`src/rtl/gap_seqdet_pkg.sv`:
```
// Shared types and constants for the gap sequence detector.
package gap_seqdet_pkg;

    typedef enum logic [1:0] {
        S_IDLE  = 2'd0,
        S_SEEN1 = 2'd1,
        S_COUNT = 2'd2,
        S_DONE  = 2'd3
    } state_e;

    localparam logic MODE_OVL  = 1'b0;
    localparam logic MODE_NOVL = 1'b1;

    localparam int unsigned MATCH_CNT_W = 8;

endpackage

```
`src/rtl/gap_sequence_detector_zero_run_counter.sv`:
```
// Zero-run counter z and latched gap register gq for the gap sequence detector.
module zero_run_counter #(
    parameter int unsigned CW = 3
) (
    input  logic          clk,
    input  logic          rst,
    input  logic          load,
    input  logic          inc,
    input  logic [CW-1:0] gap_in,
    output logic          at_gap
);

    logic [CW-1:0] z_q, z_d;
    logic [CW-1:0] gq_q, gq_d;

    always_comb begin
        z_d  = z_q;
        gq_d = gq_q;
        if (load) begin
            z_d  = CW'(1);
            gq_d = gap_in;
        end else if (inc) begin
            z_d = z_q + CW'(1);
        end
    end

    always_ff @(posedge clk or posedge rst) begin
        if (rst) begin
            z_q  <= '0;
            gq_q <= '0;
        end else begin
            z_q  <= z_d;
            gq_q <= gq_d;
        end
    end

    assign at_gap = (z_q == gq_q);

endmodule

```
`src/rtl/gap_sequence_detector.sv`:
```
// Detects 1, exactly gap zeros, 1 on a synchronized serial input.
// Optional saturating match counter enabled by GAP_SEQDET_MATCH_CNT_EN.
module gap_sequence_detector
    import gap_seqdet_pkg::*;
#(
    parameter int unsigned CW          = 3,
    parameter int unsigned SYNC_STAGES = 1
) (
    input  logic          clk,
    input  logic          rst,
    input  logic          en,
    input  logic          J,
    input  logic [CW-1:0] gap,
    input  logic          mode,
    output logic          Y,
    output logic          busy
`ifdef GAP_SEQDET_MATCH_CNT_EN
    ,
    output logic [MATCH_CNT_W-1:0] match_cnt
`endif
);

    logic [SYNC_STAGES-1:0] sync_q, sync_d;
    logic                   js;

    state_e state_q, state_d;
    logic   mode_q, mode_d;
    logic   load, inc, at_gap;

    always_comb begin
        sync_d[0] = J;
        for (int unsigned i = 1; i < SYNC_STAGES; i++) begin
            sync_d[i] = sync_q[i-1];
        end
    end

    assign js = sync_q[SYNC_STAGES-1];

    always_ff @(posedge clk or posedge rst) begin
        if (rst) begin
            sync_q  <= '0;
            state_q <= S_IDLE;
            mode_q  <= MODE_OVL;
        end else begin
            sync_q  <= sync_d;
            state_q <= state_d;
            mode_q  <= mode_d;
        end
    end

    // Mode is latched with gq so a mid-frame change only affects the next frame.
    always_comb begin
        state_d = state_q;
        mode_d  = mode_q;
        load    = 1'b0;
        inc     = 1'b0;
        if (en) begin
            unique case (state_q)
                S_IDLE: begin
                    if (js) state_d = S_SEEN1;
                end
                S_SEEN1: begin
                    if (js) begin
                        state_d = S_SEEN1;
                    end else if (gap != '0) begin
                        state_d = S_COUNT;
                        load    = 1'b1;
                        mode_d  = mode;
                    end else begin
                        state_d = S_IDLE;
                    end
                end
                S_COUNT: begin
                    if (js) begin
                        state_d = at_gap ? S_DONE : S_SEEN1;
                    end else if (at_gap) begin
                        state_d = S_IDLE;
                    end else begin
                        inc = 1'b1;
                    end
                end
                S_DONE: begin
                    if (js) begin
                        state_d = S_SEEN1;
                    end else if (mode_q == MODE_NOVL || gap == '0) begin
                        state_d = S_IDLE;
                    end else begin
                        state_d = S_COUNT;
                        load    = 1'b1;
                        mode_d  = mode;
                    end
                end
                default: state_d = S_IDLE;
            endcase
        end
    end

    always_comb begin
        Y    = (state_q == S_DONE);
        busy = (state_q == S_COUNT);
    end

    zero_run_counter #(
        .CW(CW)
    ) u_zero_run_counter (
        .clk    (clk),
        .rst    (rst),
        .load   (load),
        .inc    (inc),
        .gap_in (gap),
        .at_gap (at_gap)
    );

`ifdef GAP_SEQDET_MATCH_CNT_EN
    logic [MATCH_CNT_W-1:0] match_cnt_q, match_cnt_d;

    always_comb begin
        match_cnt_d = match_cnt_q;
        if (state_d == S_DONE && state_q != S_DONE && match_cnt_q != '1) begin
            match_cnt_d = match_cnt_q + MATCH_CNT_W'(1);
        end
    end

    always_ff @(posedge clk or posedge rst) begin
        if (rst) begin
            match_cnt_q <= '0;
        end else begin
            match_cnt_q <= match_cnt_d;
        end
    end

    assign match_cnt = match_cnt_q;
`endif

endmodule

```
`config.mk`:
```
export PLATFORM = ihp-sg13g2
export DESIGN_NAME = gap_sequence_detector
export DESIGN_NICKNAME = d
export VERILOG_FILES = /design/src/rtl/gap_seqdet_pkg.sv /design/src/rtl/gap_sequence_detector_zero_run_counter.sv /design/src/rtl/gap_sequence_detector.sv
export SDC_FILE = /design/constraint.sdc
export NUM_CORES = 1
export LEC_CHECK = 0
export ABC_AREA = 1
export BUFFER_PORTS_ARGS = -buffer_cell sg13g2_buf_4
export CAP_MARGIN = 40
export CORE_AREA = 24 24 87 90
export DETAILED_ROUTE_END_ITERATION = 16
export DIE_AREA = 0 0 111 114
export PLACE_DENSITY = 0.43
export SLEW_MARGIN = 0
export SYNTH_ARGS = -nofsm -noshare
export SYNTH_HDL_FRONTEND = slang
export SYNTH_HIERARCHICAL = 1
export SYNTH_SLANG_ARGS = --single-unit
```
`constraint.sdc`:
```
create_clock -name clk -period 1.3 [get_ports clk]
set_clock_uncertainty 0.2 [all_clocks]
set_input_delay 0.065 -clock clk [delete_from_list [all_inputs] [get_ports clk]]
set_output_delay 0.065 -clock clk [all_outputs]
set_load 0.005 [all_outputs]
```
Word-level counts from Yosys, hierarchy flattened
Index checks and enable logic that the tools add are counted.
Word-level totals
  bits in registers: 10
  input bits: 8
Operators by class
  add/subtract/negate cells: 1
  equal/unequal tests: 10
  multiplexer cells: 26
  reductions and logical operators: 8
Operator list (count)
  2-bit two-way mux: 8
  1-bit two-way mux: 13
  2-bit != test, second input constant: 5
  2-bit case mux with 4 select lines: 1
  3-bit two-way mux: 2
  6-bit AND reduction: 1
  2-bit == test, second input constant: 2
  1-bit case mux with 2 select lines: 2
  2-bit nonzero test: 2
  3-bit by 1-bit adder with 3-bit output, second input constant: 1
  3-bit == test: 1
  3-bit logical NOT: 1
  3-bit by 1-bit != test with 1-bit output, second input constant: 1
  3-bit AND reduction: 1
  3-bit nonzero test: 1
  2-bit by 1-bit == test with 1-bit output, second input constant: 1
  2-bit logical NOT: 1
  1-bit logical OR: 1

Logic depth before layout (Yosys ltp)
Gate-level depths: netlist of run 1.
  depth after elaboration: 7
  depth in mapped cells: 8

By module
Netlist of run 1, hierarchy kept.
Modules (own cells, without submodules)
  zero_run_counter: times used 1, cells each 28, area an instance 518.9 um2, sequential area each 293.9 um2
  gap_sequence_detector: times used 1, cells each 37, area an instance 451.8 um2, sequential area each 196.0 um2

Worst setup path before layout of run 1
Ideal clock, no wire load.
  kind: register -> register
  from: reg u_zero_run_counter.z_q[0]
  to: reg u_zero_run_counter.z_q[2]
  library setup time: 0.118 ns
  data arrival time: 0.804 ns
  required time: 0.982 ns
  slack: 0.179 ns
  cell stages (with the launch flop): 8
  path buffers: 0
  period minus slack after synthesis: 1.121 ns
  path through: dfrbpq_1 -> xor2_1 -> nor3_1 -> nor3_1 -> nand2_2 -> nor2b_2 -> nand2_1 -> nor2b_1
Between the ends
  word-level cells in the longest chain between the ends: 6
  elaborated cells between the ends (all ways): 9
Ends and longest elaborated chain
  from (decl): line gap_sequence_detector_zero_run_counter.sv:13  | logic [CW-1:0] z_q, z_d;
  from (signal assigned): line gap_sequence_detector_zero_run_counter.sv:32  | z_q <= z_d;
  3-bit == test: line gap_sequence_detector_zero_run_counter.sv:37  | assign at_gap = (z_q == gq_q);
  net at_gap: line gap_sequence_detector.sv:28  | logic load, inc, at_gap;
  1-bit two-way mux: line gap_sequence_detector.sv:76  | end else if (at_gap) begin
  1-bit two-way mux: line gap_sequence_detector.sv:74  | if (js) begin
  1-bit two-way mux: line gap_sequence_detector.sv:58  | unique case (state_q)
  1-bit two-way mux: line gap_sequence_detector.sv:57  | if (en) begin
  net inc: line gap_sequence_detector.sv:28
  2-bit nonzero test (no line)
The timed path passes the listed nets, and every way through them passes these cells. The select of a mux whose other input is x is not followed.
A chain may end at the register's enable or synchronous reset.

Worst setup path after layout of run 1
  from: reg u_zero_run_counter.z_q[0]
  to: reg state_q[1]
Between the ends
  word-level cells in the longest chain between the ends: 4
  elaborated cells between the ends (all ways): 6
Ends and longest elaborated chain
  3-bit == test (*): line gap_sequence_detector_zero_run_counter.sv:37
  net at_gap: line gap_sequence_detector.sv:28
  2-bit two-way mux: line gap_sequence_detector.sv:75  | state_d = at_gap ? S_DONE : S_SEEN1;
  2-bit two-way mux: line gap_sequence_detector.sv:74
  2-bit case mux with 4 select lines: line gap_sequence_detector.sv:58
  to (signal assigned): line gap_sequence_detector.sv:46  | state_q <= state_d;
  to (decl): line gap_sequence_detector.sv:26  | state_e state_q, state_d;
Mark *: on every way through the listed nets, which the timed path passes. The rest lies on a longest branch.

==> results of run 1 <==
## worst paths after layout
check / cells past startpoint / startpoint / end / slack, ns
min reg2reg: 2 / mode_q / mode_q / 0.10
max in group asynchronous: 3 / rst / u_zero_run_counter/z_q[2] / 0.45
min: 2 / mode_q / mode_q / 0.10
max reg2reg: 7 / u_zero_run_counter/z_q[0] / state_q[1] / 0.14
max: 7 / u_zero_run_counter/z_q[0] / state_q[1] / 0.14
min in group asynchronous: 3 / rst / mode_q / 0.38
## worst reg2reg max path: cells and delay by family (launching register included)
kind,cells,stage delay (ns)
compound gates,1,0.06
xor+xnor,1,0.11
flops,1,0.22
simple gates,5,0.46
## registers in the layout (all words and copies together) (netlist names)
signal / cells
mode_q: 1
state_q: 2
js: 1
u_zero_run_counter/z_q: 3
u_zero_run_counter/gq_q: 3
## stage by stage
step / util / worst slack, ns / hold WS [ns]
global route: 0.331 / 0.0304 / 0.122
CTS: 0.329 / 0.0611 / 0.102
finish: 0.331 / 0.139 / 0.101
detailed placement: 0.292 / 0.0821 / -0.0424
floorplan: - / 0.179 / -0.103
global placement: 0.292 / 0.114 / -0.0427
## cell usage in the layout, fill, tap and decap left out
cell type	count
nor2b_2	1
inv_2	2
buf_1	1
nand2_2	2
buf_2	3
a21oi_1	3
xor2_1	3
inv_4	1
nand2_1	14
dfrbpq_1	10
o21ai_1	1
nor2_2	2
buf_4	9
inv_1	9
nor3_2	1
nor2b_1	1
nand3_1	2
nor3_1	2
mux2_1	3
nor2_1	7
dlygate4sd3_1	7
nand4_1	1
## power groups by stage
| stage | sequential (mW) | combinational [mW] | clock, mW |
|---|---|---|---|
| 3_3_place_gp | 0.560 | 0.162 | 0 |
| 5_1_grt | 0.561 | 0.200 | 0.127 |
| 3_5_place_dp | 0.561 | 0.163 | 0 |
| 6_report | 0.550 | 0.179 | 0.114 |
| 4_1_cts | 0.553 | 0.178 | 0.118 |
| 2_1_floorplan | 0.550 | 0.116 | 0 |
## final cells by class
class | count | share of cell area
Timing Repair Buffer | 17 | 0.200
Multi-Input combinational cell | 43 | 0.330
Sequential cell | 10 | 0.389
Inverter | 12 | 0.0591
Clock buffer | 3 | 0.0216
## layer usage
| metal | vias to the layer above | wire length (um) |
|---|---|---|
| Metal1 | 249 | - |
| Metal2 | 161 | 856 |
| Metal3 | 14 | 767 |
| Metal4 | 0 | 89 |
| Metal5 | - | 0 |
## what timing repair did
action | in CTS | in global routing
hold endpoints to repair | 11 | 0
hold buffers | 7 | 0
setup buffers | 0 | 0
gates resized for setup | 0 | 2
endpoints found under the setup margin | 0 | 4
## cell families (layout without fill, tap and decap cells)
kind of cell / after synthesis / in the layout / synth area share
buffers and inverters: 12 / 32 / 0.0748
AOI/OAI and AO/OA: 4 / 4 / 0.0374
and+or+nand+nor: 33 / 33 / 0.282
xor gates and xnor gates: 3 / 3 / 0.0449
muxes: 3 / 3 / 0.0561
DFF: 10 / 10 / 0.505
==> metrics, run 1 <==
run status finished, final reports clean; dpl cell area 0.00111 mm^2; clock slew at reported path FFs 0.06 ns; fin area 0.00126 mm^2; sequential area share after synthesis 0.505; DP Wirelength 1.34 mm; Clock Sink Count 10; die area 0.0127 mm^2; Pins Over Slew Limit 0; Cells after DPL 75; Worst Max-Slew Pin Slew 0.204 ns; Power Total 0.843 mW; WP data arrival 1.01 ns; Vias 424; Row Count 16; CTS tree built; # setup viols final 0; cell-internal power 0.662 mW; RD Place Congestion 0.472; pin count of the biggest net entering global routing 8; most common cell in the synthesized netlist nand2_1; GRT Max-Usage Layer Metal2; Cell Area, Synth 971 um^2; worst hold path type register to register; multi-input logic area 415 um^2; Comb power frac 0.212; switching fraction of total power 0.214; Pwr per Cell Area 669 mW/mm^2; Crit. End Element register; first-pass GRT wire length 2.87 mm; Final Cycle Share 0.893; Metal2 Usage GRT 0.0598; synthesis-stage register bit count 10; most used cell, CP nand2_1; routed wire length 1.71 mm; top post-synthesis cells by count 14 x nand2_1, 10 x dfrbpq_1, 10 x inv_1; fin cells 85; register area 490 um^2; setup TNS 0 ns; per-cell routed wire length 20.2 um; Mean Syn Cell Area 14.9 um^2; Area Overhead vs Synth 29.7%; Initial Utilization 0.255; initial antenna violation count 0; num ports 10; sequential share of power 0.653; final hold viol count 0; initial detailed-routing violation count 21; synth warn 4; RSZ-0062 raised after global routing no; Synthesized Nets 73; Port Buffers 9; CP Data Required Time 1.15 ns; Max transition margin 0.919; Die Ht 114 um; Die W 111 um; delay-heaviest family, CP simple AND/OR/NAND/NOR gates; CP peak stage delay 0.22 ns; Clock power frac 0.136; worst-path cell with the longest stage delay dfrbpq_1; n_taps 0; CP Buf/Inv Count 0; Yosys top cell area share 0.505; vias in the first global route 462; root buffer cell buf_2; achievable frequency 862 MHz; max-fanout violation count 0; GRT Overall Usage 0.0224; Metal3 usage 0.0335; synth unique cells 17; first-pass iteration count of the detailed router 4; Final ANT Viol Nets 0; share of cells above drive strength 1 0.247; Most used DFF post-synth dfrbpq_1; cells after synthesis 65; critical path startpoint category register; CTS buffer count 3; worst-path maximum fanout 4; GRT Metal4 Usage 0; Max Root-Sink Buffers 2; WS Path Type register to register; min Tclk post-route 1.16 ns; Core Region 0.00380 mm^2; DR DRC count 0; top cells by area, synth dfrbpq_1 50%, nand2_1 10%, inv_1 5.6%; max-capacitance violation count 0; fill count 254; worst-path cell chain xor2_1 > nor3_1 > nand2_1 > nand2_1 > nand2_1 > nor2_1 > a21oi_1; H-tree depth 1; grt ovf 0; net switching power of the design 0.181 mW; leak pwr 165 nW; VDD IR max 0.00426 V; drt via density 4.99; ant diodes 0; worst skew pair latency 0.16 ns; NumNets Final 95; leading area contributor after synthesis dfrbpq_1
Note: power is estimated with default switching activity, not from simulation.
==> run 2, diff against run 1 <==
--- a/config.mk
+++ b/config.mk
@@ -9,9 +9,11 @@
 export BUFFER_PORTS_ARGS = -buffer_cell sg13g2_buf_4
 export CAP_MARGIN = 40
 export CORE_AREA = 24 24 87 90
+export CTS_BUF_LIST = sg13g2_buf_4
 export DETAILED_ROUTE_END_ITERATION = 16
 export DIE_AREA = 0 0 111 114
 export PLACE_DENSITY = 0.43
+export RECOVER_POWER = 50
 export SLEW_MARGIN = 0
 export SYNTH_ARGS = -nofsm -noshare
 export SYNTH_HDL_FRONTEND = slang
==> metrics, run 2 (synthesized netlist as in run 1, its figures left out) <==
CP Data Required Time 1.16 ns; Cells after DPL 75; routed wire length 1.75 mm; worst r2r dst state_q[1]; WP data arrival 1.02 ns; commonest non-fill, non-tap cell in the layout nand2_1; Post-CTS Setup Repair Bufs 0; achievable frequency 858 MHz; commonest non-fill, non-tap cells in the layout 14 x nand2_1, 10 x buf_4, 10 x dfrbpq_1; worst hold path depth 2; worst hold path type register to register; Pins Over Slew Limit 0; Initial Utilization 0.255; clock slew at reported path FFs 0.04 ns; VDD IR max 0.00506 V; Power Total 0.890 mW; Comb power frac 0.201; RSZ-0062 raised after global routing no; Port Buffers 9; final hold viol count 0; Max Root-Sink Buffers 2; Metal4 WL 12 um; WS Path Type register to register; root buffer cell buf_4; Core Region 0.00380 mm^2; share of cells above drive strength 1 0.224; Final ANT Viol Nets 0; sequential share of power 0.621; drt via density 4.84; Pwr per Cell Area 698 mW/mm^2; cell-internal power 0.702 mW; Crit. End Element register; NumNets Final 95; largest registers u_zero_run_counter/gq_q: 3 flops, u_zero_run_counter/z_q: 3 flops, state_q: 2 flops; pin count of the biggest net entering global routing 8; top sig layer Metal4; H-tree depth 1; worst r2r src u_zero_run_counter/z_q[0]; Final Cycle Share 0.897; CTS tree built; max-capacitance violation count 0; max-fanout violation count 0; fin cells 85; switching fraction of total power 0.211; setup TNS 0 ns; Metal2 WL 955 um; Area Overhead vs Synth 31.4%; FF-to-FF path depth 7; n_taps 0; Worst Max-Slew Pin Slew 0.204 ns; multi-input logic area 415 um^2; GRT Overall Usage 0.0227; vias in the first global route 462; wire length on Metal3 778 um; Max transition margin 0.919; RD Place Congestion 0.472; Vias 411; initial detailed-routing violation count 23; first-pass GRT wire length 2.90 mm; CTS buffer count 3; per-cell routed wire length 20.5 um; critical path startpoint category register; fill count 254; net switching power of the design 0.188 mW; die area 0.0127 mm^2; Clock power frac 0.178; min Tclk post-route 1.17 ns; Clock Sink Count 10; DR DRC count 0; leak pwr 164 nW; worst skew pair latency 0.17 ns; WHS Endpoint mode_q; initial antenna violation count 0; worst-path maximum fanout 4; Worst Hold Launch mode_q; Row Count 16; register area 490 um^2; grt ovf 0; ant diodes 0; Die W 111 um; run status finished, final reports clean; R2R setup slack 0.13 ns; num ports 10; first-pass iteration count of the detailed router 4; Die Ht 114 um; DP Wirelength 1.34 mm; # setup viols final 0
run 2: cell types whose count changed in the layout (fill, tap and decap cells not counted):
cell	previous run	this run
buf_2	3	0
dlygate4sd2_1	0	2
buf_4	9	10
run 2: worst max-delay path by stage:
stage,from,endpoint
final,u_zero_run_counter/z_q[0],state_q[1]
after global routing,gap[0],u_zero_run_counter/z_q[2]
after CTS,u_zero_run_counter/z_q[0],u_zero_run_counter/z_q[2]
after detailed placement,u_zero_run_counter/z_q[0],u_zero_run_counter/z_q[2]
after global placement,u_zero_run_counter/z_q[0],u_zero_run_counter/z_q[2]
after floorplan,u_zero_run_counter/z_q[0],u_zero_run_counter/z_q[2]
run 2: area by class of cell:
cell class / count / area share
Inverter: 12 / 0.0583
Clock buffer: 3 / 0.0341
Multi-Input combinational cell: 43 / 0.326
Sequential cell: 10 / 0.384
Timing Repair Buffer: 17 / 0.198
run 2: stage by stage:
stage	setup WS, ns	util	hold WS [ns]	instance area (um^2)
5_1_grt	0.0287	0.335	0.115	1280
4_1_cts	0.0698	0.333	0.0958	1270
2_1_floorplan	0.179	-	-0.103	971
6_report	0.134	0.335	0.0960	1280
3_5_place_dp	0.0821	0.292	-0.0424	1110
3_3_place_gp	0.114	0.292	-0.0427	1110
run 2: per-layer routing:
layer / GRT usage / up-vias
Metal2: 0.0609 / 157
Metal1: - / 250
Metal5: 0 / -
Metal3: 0.0335 / 4
Metal4: 0 / 0
run 2: timing repair:
action                     CTS  global route
setup endpoints to repair    0             5
gates resized for setup      0             2
hold buffers                 7             0
hold endpoints to repair    11             0
run 2: critical path: stages (launching register included):
cell	delay, ns
dfrbpq_1	0.21
xor2_1	0.11
nor3_1	0.18
nand2_1	0.10
nand2_1	0.06
nand2_1	0.06
nor2_1	0.07
a21oi_1	0.06
run 2: power by group through the flow:
stage                     Combinational, mW  Sequential, mW  Clock, mW
final                                 0.179           0.553      0.159
after CTS                             0.178           0.555      0.159
after detailed placement              0.163           0.561          0
after global placement                0.162           0.560          0
after floorplan                       0.116           0.550          0
after global routing                  0.200           0.564      0.168
==> run 3, diff against run 2 <==
--- a/config.mk
+++ b/config.mk
@@ -5,14 +5,13 @@
 export SDC_FILE = /design/constraint.sdc
 export NUM_CORES = 1
 export LEC_CHECK = 0
-export ABC_AREA = 1
 export BUFFER_PORTS_ARGS = -buffer_cell sg13g2_buf_4
 export CAP_MARGIN = 40
 export CORE_AREA = 24 24 87 90
 export CTS_BUF_LIST = sg13g2_buf_4
 export DETAILED_ROUTE_END_ITERATION = 16
 export DIE_AREA = 0 0 111 114
-export PLACE_DENSITY = 0.43
+export PLACE_DENSITY = 0.4
 export RECOVER_POWER = 50
 export SLEW_MARGIN = 0
 export SYNTH_ARGS = -nofsm -noshare
==> metrics, run 3 <==
NumNets Final 83; xor/xnor share of the synthesized area 0.0998; CTS buffer count 3; ant diodes 0; top post-synthesis cells by count 10 x dfrbpq_1, 6 x xor2_1, 4 x mux2_1, 4 x nor2_1; max-fanout violation count 0; sequential area share after synthesis 0.561; worst-path maximum fanout 3; min Tclk post-route 1.26 ns; VDD IR max 0.00286 V; worst r2r src u_zero_run_counter/gq_q[2]; Mean Syn Cell Area 19.4 um^2; largest registers u_zero_run_counter/gq_q: 3 flops, u_zero_run_counter/z_q: 3 flops, state_q: 2 flops; worst hold path type register to register; Cell Area, Synth 873 um^2; vias in the first global route 438; H-tree depth 1; Die Ht 114 um; Worst Hold Margin 0.120 ns; die area 0.0127 mm^2; per-cell routed wire length 20.8 um; post-synthesis mux area share 0.0832; Crit. End Element register; worst r2r dst u_zero_run_counter/z_q[2]; worst hold path depth 1; Clock Sink Count 10; synth warn 4; synthesis-stage register bit count 10; pin count of the biggest net entering global routing 8; Yosys top cell area share 0.561; most common cell in the synthesized netlist dfrbpq_1; drt via density 5.34; Row Count 16; critical path startpoint category register; WP data arrival 1.11 ns; DR DRC count 0; worst skew pair latency 0.17 ns; Max transition margin 0.931; largest family of logic cells by synthesized area simple AND/OR/NAND/NOR gates; Power Total 0.992 mW; Port Buffers 9; final worst slack 0.0354 ns; GRT Overall Usage 0.0196; Area Overhead vs Synth 43.9%; Final Cycle Share 0.973; Vias 390; top cells by area, synth dfrbpq_1 56%, xor2_1 10%, mux2_1 8.3%; WHS Endpoint mode_q; grt ovf 0; leak pwr 167 nW; run status finished, final reports clean; Max Root-Sink Buffers 2; final hold viol count 0; routed wire length 1.52 mm; Pwr per Cell Area 790 mW/mm^2; worst-path cell chain xor2_1 > nor3_2 > nand2b_1 > nor4_2 > buf_2 > nand3_1 > xor2_1 > nor2_1; Place WS 0.00398 ns; initial antenna violation count 0; compound-gate portion of the synthesized area 0.0582; CP peak stage delay 0.19 ns; fin cells 73; # setup viols final 0; Core Region 0.00380 mm^2; Die W 111 um; wire length on Metal3 706 um; RD Place Congestion 0.458; first-pass iteration count of the detailed router 1; Pins Over Slew Limit 0; fill count 250; R2R setup slack 0.04 ns; Final ANT Viol Nets 0; Worst Hold Launch mode_q; Most used DFF post-synth dfrbpq_1; setup TNS 0 ns; DP Wirelength 1.20 mm; root buffer cell buf_4; Initial Utilization 0.229; synth unique cells 19; post-synthesis simple-gate area fraction 0.170; initial detailed-routing violation count 0; Worst Max-Slew Pin Slew 0.174 ns; RSZ-0062 raised after global routing yes; Metal2 WL 813 um; leading area contributor after synthesis dfrbpq_1; worst-path cell with the longest stage delay dfrbpq_2; Synthesized Nets 53; commonest non-fill, non-tap cell in the layout buf_4; FF-to-FF path depth 8; max-capacitance violation count 0; clock slew at reported path FFs 0.04 ns; n_taps 0; share of cells above drive strength 1 0.274; achievable frequency 791 MHz; num ports 10; most used cell, CP xor2_1; commonest non-fill, non-tap cells in the layout 10 x buf_4, 8 x buf_1, 7 x dlygate4sd3_1, 7 x dfrbpq_1, 6 x xor2_1; cells after synthesis 45; CTS tree built; Metal4 WL 0 um; first-pass GRT wire length 2.59 mm; CP Data Required Time 1.15 ns; WS Path Type register to register; Cells after DPL 62
==> run 3: report_power, final <==
group	internal (mW)	switching [mW]	total, mW
Clock	0.0846	0.0642	0.149
Combinational	0.157	0.100	0.258
Sequential	0.548	0.0368	0.585
==> run 3: per-stage QoR <==
step | instance area (um^2) | util
after floorplan | 873 | -
after detailed placement | 1060 | 0.280
after global placement | 1060 | 0.280
final | 1260 | 0.330
after global routing | 1260 | 0.330
after CTS | 1230 | 0.324
==> run 3: area by class of cell <==
class / count / area [um^2] / share of cell area
clock buffer: 3 / 43.5 / 0.0347
sequential: 10 / 495 / 0.395
inverter: 4 / 23.6 / 0.0188
multi-input combinational: 31 / 381 / 0.303
timing repair buffer: 25 / 312 / 0.249
==> run 3: critical path: cells and delay by family (launching register included) <==
family / cells / cell delay [ns]
flip-flops: 1 / 0.19
XOR/XNOR: 2 / 0.24
buffers and inverters: 1 / 0.12
AND/OR/NAND/NOR: 5 / 0.39
==> run 3: routing by layer <==
metal,share of wire,track usage,vias to the layer above
Metal1,-,-,218
Metal2,0.54,0.0470,172
Metal3,0.46,0.0330,0
Metal4,0,0,0
Metal5,0,0,-
==> run 3: kinds of logic after synthesis <==
group	after synthesis
compound gates	5
xor+xnor	6
buf+inv	4
flops	10
mux	4
simple gates	16
==> run 3: how the worst max path moves through the flow <==
stage                                           from                        end
final                     u_zero_run_counter/gq_q[2]  u_zero_run_counter/z_q[2]
after CTS                 u_zero_run_counter/gq_q[2]  u_zero_run_counter/z_q[2]
after global placement    u_zero_run_counter/gq_q[2]  u_zero_run_counter/z_q[2]
after global routing      u_zero_run_counter/gq_q[2]  u_zero_run_counter/z_q[2]
after floorplan            u_zero_run_counter/z_q[1]  u_zero_run_counter/z_q[2]
after detailed placement  u_zero_run_counter/gq_q[2]  u_zero_run_counter/z_q[2]
==> run 3: repair_timing <==
action,4_1_cts,5_1_grt
gates resized for setup,1,5
hold buffers,7,0
endpoints found under the setup margin,1,3
pin swaps,0,3
endpoints found under the hold margin,11,0
setup buffers,0,1
